==> config.mk <==
export PLATFORM = ihp-sg13g2
export DESIGN_NAME = multi_led_blinker
export DESIGN_NICKNAME = d
export VERILOG_FILES = /design/src/rtl/multi_led_blinker.sv
export SDC_FILE = /design/constraint.sdc
export NUM_CORES = 1
export LEC_CHECK = 0
export BUFFER_PORTS_ARGS = -buffer_cell sg13g2_buf_4
export CORE_MARGIN = 24
export CORE_UTILIZATION = 30
export DETAILED_ROUTE_END_ITERATION = 8
export MAX_ROUTING_LAYER = Metal4
export SLEW_MARGIN = 20
export SYNTH_ARGS = -nofsm -noshare
export SYNTH_HDL_FRONTEND = slang
export SYNTH_SLANG_ARGS = --single-unit
export TNS_END_PERCENT = 10
==> constraint.sdc <==
create_clock -name clk -period 2.5 [get_ports clk]
set_input_delay 0.25 -clock clk [delete_from_list [all_inputs] [get_ports clk]]
set_output_delay 0.25 -clock clk [all_outputs]
set_load 0.02 [all_outputs]
==> src/rtl/multi_led_blinker.sv <==
// Multi-channel LED driver: one shared tick prescaler feeding N independent
// channels that each run OFF, ON, PWM or a finite burst of PWM periods.
module multi_led_blinker #(
  parameter int CHANNELS     = 4,
  parameter int CLK_FREQ_KHz = 50000,
  parameter int TICK_HZ      = 1000,
  parameter int PERIOD_W     = 12,
  parameter int BURST_W      = 8
) (
  input  logic                                              clk,
  input  logic                                              rst,
  input  logic                                              cfg_valid,
  output logic                                              cfg_ready,
  input  logic [((CHANNELS > 1) ? $clog2(CHANNELS) : 1)-1:0] cfg_ch,
  input  logic [1:0]                                        cfg_mode,
  input  logic [PERIOD_W-1:0]                               cfg_period,
  input  logic [PERIOD_W-1:0]                               cfg_duty,
  input  logic [BURST_W-1:0]                                cfg_count,
  output logic [CHANNELS-1:0]                               led,
  output logic [CHANNELS-1:0]                               busy
);

  localparam int PRESCALE = (CLK_FREQ_KHz * 1000) / TICK_HZ;
  localparam int PS_W     = $clog2(PRESCALE);

  typedef enum logic [1:0] {
    MODE_OFF   = 2'd0,
    MODE_ON    = 2'd1,
    MODE_PWM   = 2'd2,
    MODE_BURST = 2'd3
  } mode_e;

  logic [PS_W-1:0]     presc_q, presc_d;
  logic                tick;
  logic                accept;
  logic                ready_q;
  mode_e               mode_q   [CHANNELS];
  mode_e               mode_d   [CHANNELS];
  logic [PERIOD_W-1:0] period_q [CHANNELS];
  logic [PERIOD_W-1:0] period_d [CHANNELS];
  logic [PERIOD_W-1:0] duty_q   [CHANNELS];
  logic [PERIOD_W-1:0] duty_d   [CHANNELS];
  logic [PERIOD_W-1:0] phase_q  [CHANNELS];
  logic [PERIOD_W-1:0] phase_d  [CHANNELS];
  logic [BURST_W-1:0]  burst_q  [CHANNELS];
  logic [BURST_W-1:0]  burst_d  [CHANNELS];
  logic [CHANNELS-1:0] led_q, led_d, busy_q, busy_d;

  always_comb begin
    tick    = (presc_q == PS_W'(PRESCALE - 1));
    presc_d = tick ? '0 : presc_q + PS_W'(1);
    accept  = cfg_valid && ready_q;
    for (int i = 0; i < CHANNELS; i++) begin
      mode_d[i]   = mode_q[i];
      period_d[i] = period_q[i];
      duty_d[i]   = duty_q[i];
      phase_d[i]  = phase_q[i];
      burst_d[i]  = burst_q[i];
      led_d[i]    = 1'b0;
      busy_d[i]   = 1'b0;
      // A config write wins over a coincident tick; out-of-range channels never match.
      if (accept && (int'(cfg_ch) == i)) begin
        mode_d[i]   = ((cfg_mode == 2'd3) && (cfg_count == '0)) ? MODE_OFF : mode_e'(cfg_mode);
        period_d[i] = cfg_period;
        duty_d[i]   = cfg_duty;
        phase_d[i]  = '0;
        burst_d[i]  = cfg_count;
      end else if (tick && ((mode_q[i] == MODE_PWM) || (mode_q[i] == MODE_BURST)) &&
                   (period_q[i] != '0)) begin
        if (phase_q[i] == period_q[i] - PERIOD_W'(1)) begin
          phase_d[i] = '0;
          if (mode_q[i] == MODE_BURST) begin
            burst_d[i] = burst_q[i] - BURST_W'(1);
            if (burst_q[i] == BURST_W'(1)) mode_d[i] = MODE_OFF;
          end
        end else begin
          phase_d[i] = phase_q[i] + PERIOD_W'(1);
        end
      end
      led_d[i]  = (mode_d[i] == MODE_ON) ||
                  (((mode_d[i] == MODE_PWM) || (mode_d[i] == MODE_BURST)) &&
                   (period_d[i] != '0) && (phase_d[i] < duty_d[i]));
      busy_d[i] = (mode_d[i] == MODE_BURST) && (burst_d[i] != '0);
    end
  end

  always_ff @(posedge clk) begin
    if (rst) begin
      presc_q <= '0;
      ready_q <= 1'b0;
      led_q   <= '0;
      busy_q  <= '0;
      for (int i = 0; i < CHANNELS; i++) begin
        mode_q[i]   <= MODE_OFF;
        period_q[i] <= '0;
        duty_q[i]   <= '0;
        phase_q[i]  <= '0;
        burst_q[i]  <= '0;
      end
    end else begin
      presc_q <= presc_d;
      ready_q <= 1'b1;
      led_q   <= led_d;
      busy_q  <= busy_d;
      for (int i = 0; i < CHANNELS; i++) begin
        mode_q[i]   <= mode_d[i];
        period_q[i] <= period_d[i];
        duty_q[i]   <= duty_d[i];
        phase_q[i]  <= phase_d[i];
        burst_q[i]  <= burst_d[i];
      end
    end
  end

  assign cfg_ready = ready_q;
  assign led       = led_q;
  assign busy      = busy_q;

endmodule
== Word-level counts from Yosys, hierarchy flattened ==
Memories as Yosys holds them, arrays and structs flattened.
Index checks and enable logic that the tools add are counted.

* Bits in registers: 25
* Bits in writable memories: 184
* Output and inout bits: 9
* Word-level logic and storage cells: 212
* Memories: 5

* Add/subtract/negate cells: 13
* Magnitude comparators: 4
* Equal/unequal tests: 33
* Muxes and demuxes: 80
* Bitwise gates (word level): 20
* Reductions and logical operators: 53

{| class="wikitable"
|+ Memory list
! name !! depth !! width !! read ports !! clocked after Yosys merged registers in !! write ports !! RTL line !! text
|-
| duty_q || 4 || 12 || 4 || 0 || 4 || 41 || <nowiki>logic [PERIOD_W-1:0] duty_q [CHANNELS];</nowiki>
|-
| period_q || 4 || 12 || 4 || 0 || 4 || 39 || <nowiki>logic [PERIOD_W-1:0] period_q [CHANNELS];</nowiki>
|-
| phase_q || 4 || 12 || 4 || 0 || 4 || 43 || <nowiki>logic [PERIOD_W-1:0] phase_q [CHANNELS];</nowiki>
|-
| burst_q || 4 || 8 || 4 || 0 || 4 || 45 || <nowiki>logic [BURST_W-1:0] burst_q [CHANNELS];</nowiki>
|-
| mode_q || 4 || 2 || 4 || 0 || 4 || 37 || <nowiki>mode_e mode_q [CHANNELS];</nowiki>
|}

{| class="wikitable"
|+ Operators by type and width
! operator !! count
|-
| $mux W12 || 32
|-
| $mux W8 || 20
|-
| $reduce_bool A12 Y1 || 8
|-
| $mux W2 || 25
|-
| $add A12 B1 Y12 const B || 4
|-
| $eq A12 B12 Y1 || 4
|-
| $lt A12 B12 Y1 || 4
|-
| $sub A12 B1 Y12 const B || 4
|-
| $eq A2 B2 Y1 const B || 19
|-
| $eq A8 B1 Y1 const B || 4
|-
| $reduce_bool A8 Y1 || 4
|-
| $sub A8 B1 Y8 const B || 4
|-
| $logic_and A1 B1 Y1 || 26
|-
| $or A1 B1 Y1 || 20
|-
| $add A16 B1 Y16 const B || 1
|-
| $eq A16 B16 Y1 const B || 1
|-
| $logic_or A1 B1 Y1 || 12
|-
| $eq A2 B1 Y1 const B || 5
|-
| $logic_not A8 Y1 || 1
|-
| $mux W1 || 3
|-
| $logic_not A2 Y1 || 1
|-
| $reduce_or A2 Y1 || 1
|}

== Depth between registers and ports, before layout ==
Gate-level depths: netlist of the first run.

* Depth in word-level cells: 11
* Mapped depth: 16
* Depth with buffers taken out: 11

== Least setup slack after synthesis of the first run ==
OpenSTA, ideal clock, no wires.

* Kind: reg-to-reg
* Start: memory period_q[1][1]
* End: register busy_q[1] (netlist: busy[1])
* Library setup time: 122 ps
* Data arrival time: 2017 ps
* Required time: 2378 ps
* Slack: 362 ps
* Stages on the path, launching flop included: 16
* Path buffers: 4
* Clock period less this slack: 2138 ps
* Cell sequence: dfrbpq_1 -> buf_2 -> or4_1 -> buf_2 -> nor3_1 -> mux2_1 -> or4_1 -> nor4_2 -> buf_8 -> nand3_1 -> buf_4 -> mux2_1 -> a221oi_1 -> nand4_1 -> nor4_2 -> nor3_1

{| class="wikitable"
|+ RTL lines
! what !! RTL line !! text
|-
| start, declared || 39 ||
|-
| end signal, assigned || 104 || <nowiki>busy_q <= busy_d;</nowiki>
|-
| end, declared || 47 || <nowiki>logic [CHANNELS-1:0] led_q, led_d, busy_q, busy_d;</nowiki>
|}

==> run_results.csv, run 1 <==
group,metric,value,unit
layout,diodes,0,
clock_tree,clk_path_buf_depth,3,
clock_tree,root_buffer,"buf_16",
synth,avgSynthCellArea,13.81,um2
worst_setup_path,critical_path.max_fanout,7,
power_and_ir_drop,power.density,282.5,nW/um2
placement,gp_congestion,0.5933,
placement,place_hpwl,47980,um
floorplanning,tapCellCount,0,
worst_setup_path,worst_ep_arrival_time,2.56,ns
route,via_per_inst,6.323,
clock_tree,clk_latency,0.26,ns
power_and_ir_drop,ir_drop,0.01135,V
worst_setup_path,worstPathRequired,2.64,ns
timing,rsz0062_at_grt,"yes",
route,vias,13145,
synth,yosys.cell_types.count,35,
timing,tightest_slew,0.4611,ns
route,ant_nets,0,
power_and_ir_drop,total_power,8.230,mW
clock_tree,cts_inserted_buffers,32,
clock_tree,cts_tree,"built",
power_and_ir_drop,leakage,3676,nW
route,initialDrtViolationCount,931,
synth,ys_seq_area_share,38.92,%
layout,drive_above_1_share,6.445,%
timing,fin_crit_sh,96.64,%
clock_tree,ctsHoldBuffers,0,
worst_setup_path,reg2reg_slack,0.08,ns
layout,stdcell_area,29130,um2
global_route,grt_pass1_vias,12883,
layout,fin_nets,2117,
clock_tree,clock_sinks,209,
global_route,track_usage,9.174,%
timing,hold_viol,0,
layout,final_util,33.85,%
worst_setup_path,r2r-start,"period_q[1][1]$_SDFF_PP0_",
synth,ys.flop_type,"dfrbpq_1",
global_route,grt_overflow,0,
global_route,grt_pass1_wl,91970,um
worst_setup_path,startpoint_type,"flip-flop",
floorplanning,row_count,77,
min_path,hold_path_depth,2,
placement,io_buffers,47,
placement,preCtsSetupSlack,-0.05114,ns
floorplanning,ios,48,
timing,min_period,2.416,ns
floorplanning,die-area,118400,um2
timing,max_freq,0.4139,GHz
timing,skew,0.006744,ns
route,dr.pass1.iters,5,
timing,drv_slew,0,
worst_setup_path,ff2ff_path_depth,12,
status,status,"complete, no violations",
placement,place_area,27360,um2
route,drt_wl_total,61030,um
floorplanning,fp.dieH,344.1,um
timing,relSlewSlack,81.61,%
clock_tree,htreeDepth,2,
min_path,min_path_type,"in -> reg",
worst_setup_path,critPathCaptureType,"flip-flop",
min_path,worstHoldStart,"rst",
timing,drv_fanout,0,
route,avgRoutedWirePerCell,29.36,um
synth,ys_ff_latch,209,
synth,syn_inst,1905,
synth,syn_area,26310,um2
worst_setup_path,reg2reg_to,"busy[1]$_SDFF_PP0_",
route,drc,0,
worst_setup_path,worstSetupPathType,"reg -> reg",
floorplanning,initial_core_util,30.57,%
layout,area_growth_syn_to_layout,10.72,%
floorplanning,die_w,344.1,um
floorplanning,core_area,86060,um2
timing,setup_ws,0.08396,ns
clock_tree,clkTransAtPathRegs,0.03,ns
min_path,hold_end,"period_q[3][10]$_SDFF_PP0_",
global_route,grt_max_degree,9,
synth,synth_warnings,1,
timing,setup_violations,0,
global_route,antenna_found_initial,0,
flow_run,maxCapViolCount,0,
==> cell type report <==
| cell class | count | area, um2 |
|---|---|---|
| tie | 209 | 1517 |
| timing repair buffer | 188 | 1776 |
| fill | 5632 | 56930 |
| multi-input combinational | 1355 | 13600 |
| inverter | 83 | 451.8 |
| sequential | 209 | 10240 |
| clock buffer | 34 | 1542 |
| clock inverter | 1 | 5.443 |
==> worst max-delay path, stage by stage, from the launching register on <==
cell and delay [ns]:
dfrbpq_1 0.23, or4_1 0.33, or4_1 0.25, xor2_1 0.13
a21o_1 0.16, nor4_2 0.30, nand3_1 0.14, buf_2 0.12
and3_1 0.09, nor3_1 0.15, nand4_1 0.18, nor4_2 0.17
nor3_1 0.05
==> flip-flops by register name, summed over array words and instances (netlist names) <==
signal and count:
burst_q 32, busy 4, cfg_ready 1, duty_q 48, led 4, mode_q 8, period_q 48, phase_q 48
presc_q 16
==> stage by stage <==
stage	hold WS [ns]	std cells	setup TNS, ns
after floorplan	0.2915	2113	0
after CTS	0.09830	2060	0
final	0.1522	2079	0
after global routing	0.1040	2079	-0.06118
after detailed placement	0.3239	2025	-0.07733
after global placement	0.3104	2025	-0.02679
==> cell usage in the layout (no fill, tap or decap), drive strengths merged, types with 12 or more instances in the layout <==
cell type	instances
tiehi	209
or2	25
nand2	214
nand2b	40
nor2b	38
nand3b	18
a22oi	22
inv	84
dfrbpq	209
mux2	55
nor4	53
and4	14
xnor2	80
and3	12
buf	222
and2	71
nor3	70
a221oi	23
a21o	14
nand4	56
o21ai	105
nand3	63
a21oi	135
nor2	193
xor2	38
==> cell families (layout without fill, tap and decap cells) <==
group	after synthesis	in the layout	share of synthesized area (%)
buffers and inverters	340	306	9.546
other	1	209	0.02759
XOR/XNOR	118	118	6.511
AO/OA/AOI/OAI	299	299	11.13
multiplexers	55	55	3.793
AND/OR/NAND/NOR	883	883	30.07
flip-flops	209	209	38.92
==> power breakdown <==
part           switching (mW)  internal [mW]
Combinational           0.362          0.203
Clock                    1.05           1.98
Sequential             0.0297           4.60
Total                    1.45           6.78
==> Yosys cell counts (all sizes together) (40+ instances only) <==
master	count	area, um2
nand2b	40	368.3
nand3	63	571.5
inv	83	451.8
nor3	70	678.6
a21oi	135	1225
mux2	55	997.9
o21ai	105	952.6
nor4	53	696.7
nand4	56	609.6
nor2	193	1412
xnor2	80	1161
and2	71	644.1
nand2	214	1553
buf	257	2059
dfrbpq	209	10240
==> worst max path at each step <==
stage | from | to | slack [ns] | depth (start not counted)
floorplan | period_q[1][1]$_SDFF_PP0_ | busy[1]$_SDFF_PP0_ | 0.36 | 15
global placement | presc_q[2]$_SDFF_PP0_ | led[3]$_SDFF_PP0_ | -0.03 | 12
detailed placement | presc_q[2]$_SDFF_PP0_ | led[2]$_SDFF_PP0_ | -0.05 | 12
CTS | period_q[3][0]$_SDFF_PP0_ | led[3]$_SDFF_PP0_ | 0.01 | 11
global route | presc_q[0]$_SDFF_PP0_ | led[3]$_SDFF_PP0_ | -0.04 | 14
finish | period_q[1][1]$_SDFF_PP0_ | busy[1]$_SDFF_PP0_ | 0.08 | 12
==> layer usage <==
| layer | share of wire, % | track usage [%] | wire [um] |
|---|---|---|---|
| Metal5 | 0 | - | 0 |
| Metal4 | 4.7 | 0.1184 | 2891 |
| Metal3 | 44 | 10.54 | 27100 |
| Metal2 | 51 | 16.52 | 31040 |
==> what timing repair did <==
action                                  in CTS  in global routing
endpoints found under the setup margin       3                 10
setup buffers                                0                 19
pin swaps                                    0                 11
gates resized for setup                      1                 10
cloned                                       0                  0
No activity file was read; power rests on OpenSTA's default activity.
==> inputs of run 2 (changes only) <==
- BUFFER_PORTS_ARGS: -buffer_cell sg13g2_buf_4 -> unset
- DONT_BUFFER_PORTS: unset -> 1
==> run_results.csv, run 2 (synthesized netlist as in run 1, its figures left out) <==
group,metric,value,unit
placement,gp_congestion,0.5758,
timing,rsz0062_at_grt,"yes",
layout,drive_above_1_share,4.096,%
worst_setup_path,worstPathRequired,2.63,ns
floorplanning,tapCellCount,0,
floorplanning,die_w,344.1,um
route,avgRoutedWirePerCell,29.56,um
floorplanning,core_area,86060,um2
layout,layout_common_cells,"nand2_1, dfrbpq_1, tiehi",
route,drt_wl_total,59170,um
global_route,grt_pass1_wl,88930,um
power_and_ir_drop,leakage,3721,nW
clock_tree,clk_latency,0.26,ns
worst_setup_path,worst_ep_arrival_time,2.54,ns
worst_setup_path,critical_path.max_fanout,7,
worst_setup_path,critPathCaptureType,"flip-flop",
timing,setup_violations,0,
clock_tree,root_buffer,"buf_16",
power_and_ir_drop,switching_share,16.74,%
worst_setup_path,worstSetupPathType,"reg -> reg",
route,dr.pass1.iters,5,
timing,drv_slew,0,
min_path,min_path_type,"in -> reg",
route,metal4_length,3400,um
layout,fin_nets,2040,
worst_setup_path,worst_path_max_delay_cell,"or4_1",
clock_tree,cts_inserted_buffers,32,
power_and_ir_drop,p_sw,1.356,mW
layout,fin_cells,2002,
power_and_ir_drop,internal_power,6.741,mW
floorplanning,row_count,77,
worst_setup_path,path_delay_family,"simple AND/OR/NAND/NOR gates",
clock_tree,cts_tree,"built",
timing,max_freq,0.4149,GHz
clock_tree,clk_path_buf_depth,3,
flow_run,maxCapViolCount,0,
global_route,antenna_found_initial,0,
placement,place_area,26560,um2
timing,hold_viol,0,
layout,stdcell_area,28250,um2
global_route,track_usage,8.859,%
layout,area_growth_syn_to_layout,7.373,%
floorplanning,initial_core_util,30.57,%
route,via_per_inst,6.408,
global_route,grt_max_degree,99,
worst_setup_path,crit_chain,"or4_1 -> nor3_1 -> mux2_1 -> or4_1 -> nor4_2 -> nand3_1 -> mux2_1 -> a221oi_1 -> nand4_1 -> nor4_2 -> nor3_1",
power_and_ir_drop,power.density,286.8,nW/um2
layout,largestRegisters,"duty_q (48), period_q (48), phase_q (48)",
placement,place_inst,1960,
global_route,grt_pass1_vias,12586,
floorplanning,die-area,118400,um2
power_and_ir_drop,pwr-share-comb,5.5,%
floorplanning,ios,48,
global_route,grt_overflow,0,
power_and_ir_drop,power_frac_clock,37.3,%
power_and_ir_drop,ir_drop,0.004834,V
timing,tightest_slew,0.4628,ns
route,vias,12828,
route,initialDrtViolationCount,977,
clock_tree,clkTransAtPathRegs,0.03,ns
route,dr_wl_metal3,25950,um
worst_setup_path,max_stage_delay,0.32,ns
floorplanning,fp.dieH,344.1,um
timing,relSlewSlack,81.54,%
layout,nFillCells,5655,
worst_setup_path,startpoint_type,"flip-flop",
clock_tree,clock_sinks,209,
timing,min_period,2.410,ns
power_and_ir_drop,seqPwrFrac,57.2,%
placement,place_hpwl,45740,um
route,ant_nets,0,
worst_setup_path,critical_path_buf_inv_count,0,
timing,skew,0.006487,ns
route,wl_metal2,29820,um
timing,drv_fanout,0,
timing,fin_crit_sh,96.41,%
route,drc,0,
status,status,"complete, no violations",
placement,io_buffers,0,
clock_tree,htreeDepth,2,
layout,final_common_cell,"nand2_1",
layout,diodes,0,
-- run 2: what timing repair did --
action / CTS / global route
gates resized for setup: 0 / 10
hold buffers: 0 / 0
pin swaps: 0 / 8
setup buffers: 1 / 6
setup endpoints to repair: 1 / 7
-- run 2: worst register-to-register path: stages, from the launching register on --
cell and delay, ns:
dfrbpq_1 0.23, or4_1 0.32, nor3_1 0.13, mux2_1 0.22, or4_1 0.22, nor4_2 0.21
nand3_1 0.27, mux2_1 0.18, a221oi_1 0.13, nand4_1 0.16, nor4_2 0.17, nor3_1 0.05
-- run 2: routing by layer --
metal | track usage (%) | vias to the layer above | share of wire (%)
Metal1 | - | 6475 | -
Metal2 | 15.63 | 5888 | 50
Metal3 | 10.10 | 465 | 44
Metal4 | 0.5201 | 0 | 5.7
Metal5 | - | - | 0
-- run 2: cell type report --
type,count,area (um2),area share (%)
Timing Repair Buffer,111,881.8,3.122
Clock inverter,1,5.443,0.01927
Inverter,83,451.8,1.599
Tie cell,209,1517,5.370
Sequential cell,209,10240,36.25
Multi-Input combinational cell,1355,13610,48.18
Clock buffer,34,1542,5.460
-- run 2: power groups by stage --
stage / Sequential, mW / Clock [mW] / Combinational [mW]
final: 4.63 / 3.02 / 0.447
after global routing: 4.63 / 3.17 / 0.497
after CTS: 4.63 / 3.05 / 0.435
after detailed placement: 4.67 / 0 / 0.432
after global placement: 4.66 / 0 / 0.424
after floorplan: 4.65 / 0 / 0.395
-- run 2: final timing paths --
path,from,to,slack [ns],cells past startpoint
worst min-delay path,rst,period_q[3][9]$_SDFF_PP0_,0.08,1
worst max-delay path,period_q[1][1]$_SDFF_PP0_,busy[1]$_SDFF_PP0_,0.09,11
worst max register to register,period_q[1][1]$_SDFF_PP0_,busy[1]$_SDFF_PP0_,0.09,11
worst min register to register,presc_q[0]$_SDFF_PP0_,presc_q[0]$_SDFF_PP0_,0.31,1
-- run 2: metrics by stage --
step | worst slack (ns) | util, % | power [mW] | TNS, ns | hold WS, ns
after floorplan | 0.3617 | - | 5.040 | 0 | 0.2915
after global placement | -0.05766 | 30.87 | 5.089 | -0.05766 | 0.2876
after detailed placement | -0.04937 | 30.87 | 5.099 | -0.04937 | 0.3030
after CTS | 0.04250 | 32.68 | 8.112 | 0 | 0.06232
after global routing | -0.06229 | 32.82 | 8.301 | -0.1194 | 0.06737
final | 0.08965 | 32.82 | 8.100 | 0 | 0.07912
==> inputs of run 3 (changes only) <==
- ABC_AREA: unset -> 1
- GPL_ROUTABILITY_DRIVEN: unset -> 0
==> run_results.csv, run 3 <==
group,metric,value,unit
status,status,"complete, no violations",
timing,rsz0062_at_grt,"yes",
synth,synth.area.top_cells,"dfrbpq_1, nor2_1, nand2_1",
synth,synth_common_cells,"nor2_1, nand2_1, dfrbpq_1",
layout,fin_nets,2069,
power_and_ir_drop,pwr-share-comb,6.6,%
clock_tree,cts_inserted_buffers,32,
timing,relSlewSlack,85.13,%
layout,largestRegisters,"duty_q (48), period_q (48), phase_q (48)",
synth,ys.flop_type,"dfrbpq_1",
power_and_ir_drop,internal_power,6.631,mW
global_route,grt_pass1_wl,72910,um
layout,diodes,0,
worst_setup_path,worst_path_max_delay_cell,"dfrbpq_2",
power_and_ir_drop,ir_drop,0.01277,V
floorplanning,initial_core_util,30.30,%
placement,place_hpwl,37660,um
floorplanning,tapCellCount,0,
min_path,min_path_type,"in -> reg",
timing,setup_ws,0.02655,ns
clock_tree,clkTransAtPathRegs,0.03,ns
floorplanning,die_w,322.7,um
worst_setup_path,worstPathRequired,2.69,ns
synth,yosys.area.top_type_share,45.22,%
worst_setup_path,critical_path.max_fanout,4,
clock_tree,clk_latency,0.31,ns
worst_setup_path,ff2ff_path_depth,22,
power_and_ir_drop,seqPwrFrac,57.9,%
worst_setup_path,worstSetupPathType,"reg -> reg",
worst_setup_path,max_stage_delay,0.19,ns
layout,seq_area,10250,um2
power_and_ir_drop,power.density,304.2,nW/um2
synth,yosysTopAreaCell,"dfrbpq_1",
power_and_ir_drop,switching_share,17.28,%
global_route,grt_max_degree,173,
synth,yosys.cell_types.count,35,
timing,drv_slew,0,
layout,nFillCells,4906,
route,dr.pass1.iters,5,
floorplanning,core_area,74720,um2
synth,synth_warnings,1,
global_route,antenna_found_initial,0,
timing,max_freq,0.4043,GHz
global_route,grt_overflow,0,
layout,area_growth_syn_to_layout,16.46,%
worst_setup_path,path_common_cell,"nand2_2",
clock_tree,root_buffer,"buf_8",
global_route,track_usage,8.165,%
clock_tree,clock_sinks,209,
timing,skew,0.009697,ns
clock_tree,htreeDepth,2,
route,initialDrtViolationCount,478,
worst_setup_path,critPathCaptureType,"flip-flop",
synth,syn_area,22640,um2
layout,multiInputGateArea,10960,um2
min_path,hold_path_depth,1,
flow_run,maxCapViolCount,0,
synth,yosysMostFrequentCell,"nor2_1",
route,wl_metal2,25080,um
timing,drv_fanout,0,
layout,final_common_cell,"nor2_1",
timing,hold_viol,0,
floorplanning,fp.dieH,322.7,um
route,drc,0,
layout,drive_above_1_share,7.829,%
global_route,grt_pass1_vias,10753,
worst_setup_path,startpoint_type,"flip-flop",
worst_setup_path,worst_ep_arrival_time,2.66,ns
timing,setup_violations,0,
route,metal4_length,1990,um
timing,fin_crit_sh,98.94,%
floorplanning,die-area,104200,um2
layout,layout_common_cells,"nor2_1, nand2_1, tiehi",
timing,min_period,2.473,ns
route,dr_wl_metal3,21190,um
route,avgRoutedWirePerCell,23.76,um
route,vias,11303,
synth,ys_seq_area_share,45.22,%
placement,io_buffers,0,
route,drt_wl_total,48260,um
clock_tree,clk_path_buf_depth,3,
floorplanning,ios,48,
power_and_ir_drop,power_frac_clock,35.5,%
synth,syn_inst,1703,
floorplanning,row_count,72,
timing,tightest_slew,0.3728,ns
power_and_ir_drop,leakage,3117,nW
power_and_ir_drop,total_power,8.021,mW
power_and_ir_drop,p_sw,1.386,mW
clock_tree,cts_tree,"built",
route,via_per_inst,5.565,
synth,ys_ff_latch,209,
worst_setup_path,crit_chain,"nand2_2 -> nor2b_2 -> nand2_2 -> nor2_2 -> nand4_1 -> buf_2 -> inv_4 -> nand3_1 -> nor3_2 -> nand3_1 -> nor2_2 -> nand2_2 -> nor2_2 -> nand2_2 -> nor2_2 -> nand3_1 -> xnor2_1 -> a21oi_2 -> nor2_1 -> nor2_1 -> nand2_1 -> nand2_2",
route,ant_nets,0,
synth,avgSynthCellArea,13.30,um2
placement,preCtsSetupSlack,-0.1000,ns
[run 3: changes by cell type after synthesis, sizes merged, moves of 29 or more]
cell | before | now
buf | 257 | 56
nor2 | 193 | 388
inv | 83 | 205
nand2 | 214 | 294
and2 | 71 | 16
mux2 | 55 | 0
nor4 | 53 | 8
a21oi | 135 | 91
xor2 | 38 | 9
[run 3: per-stage QoR]
step | hold slack (ns) | utilization (%) | setup TNS (ns) | cells | instance area [um2]
finish | 0.01397 | 35.29 | 0 | 2031 | 26370
global route | 0.08744 | 35.29 | -1.553 | 2031 | 26370
CTS | 0.04380 | 34.64 | -0.004460 | 1987 | 25890
detailed placement | 0.2744 | 32.66 | -0.2909 | 1949 | 24400
global placement | 0.2690 | 32.66 | -0.002363 | 1949 | 24400
floorplan | 0.2590 | - | 0 | 1911 | 24150
[run 3: routing by layer]
layer | part of all wire (%) | up-vias | GRT usage [%]
Metal2 | 52 | 4960 | 14.45
Metal5 | 0 | - | -
Metal4 | 4.1 | 0 | 0.1348
Metal3 | 44 | 306 | 9.554
Metal1 | - | 6037 | -
[run 3: area by class of cell]
type	instances	share of cell area [%]
Tie cell	209	5.752
Sequential cell	209	38.86
Clock buffer	34	5.436
Clock inverter	1	0.02064
Inverter	205	4.314
Timing Repair Buffer	141	4.053
Multi-Input combinational cell	1232	41.56
[run 3: final timing paths]
check | endpoint | from | slack [ns]
setup / recovery | led[1]$_SDFF_PP0_ | presc_q[1]$_SDFF_PP0_ | 0.03
hold / removal | burst_q[1][6]$_SDFF_PP0_ | rst | 0.01
setup reg to reg | led[1]$_SDFF_PP0_ | presc_q[1]$_SDFF_PP0_ | 0.03
hold reg to reg | presc_q[0]$_SDFF_PP0_ | presc_q[0]$_SDFF_PP0_ | 0.26
[run 3: cells by family (layout without fill, tap and decap cells)]
| logic type | count (synthesis) | after routing | synth area share, % |
|---|---|---|---|
| AND/OR/NAND/NOR | 953 | 953 | 34.51 |
| buffers and inverters | 261 | 381 | 6.971 |
| flip-flops | 209 | 209 | 45.22 |
| AO/OA/AOI/OAI | 203 | 203 | 8.394 |
| XOR/XNOR | 76 | 76 | 4.872 |
| other | 1 | 209 | 0.03205 |
[run 3: worst max-delay path: cells and delay by family (launching register included)]
| family | cells | cell delay, ns |
|---|---|---|
| xor gates and xnor gates | 1 | 0.18 |
| DFF | 1 | 0.19 |
| buffers and inverters | 2 | 0.18 |
| and+or+nand+nor | 18 | 1.71 |
| AOI/OAI and AO/OA | 1 | 0.11 |
[run 3: power groups by stage]
stage	logic [mW]	registers (mW)	clock network (mW)
floorplan	0.408	4.67	0
global placement	0.492	4.68	0
detailed placement	0.500	4.68	0
CTS	0.509	4.64	2.87
global route	0.598	4.65	2.99
finish	0.530	4.64	2.85
[run 3: repair_timing]
item	4_1_cts	5_1_grt
hold buffers	0	0
endpoints found under the hold margin	0	0
gates resized for setup	4	38
pin swaps	5	50
endpoints found under the setup margin	6	21
setup buffers	3	44
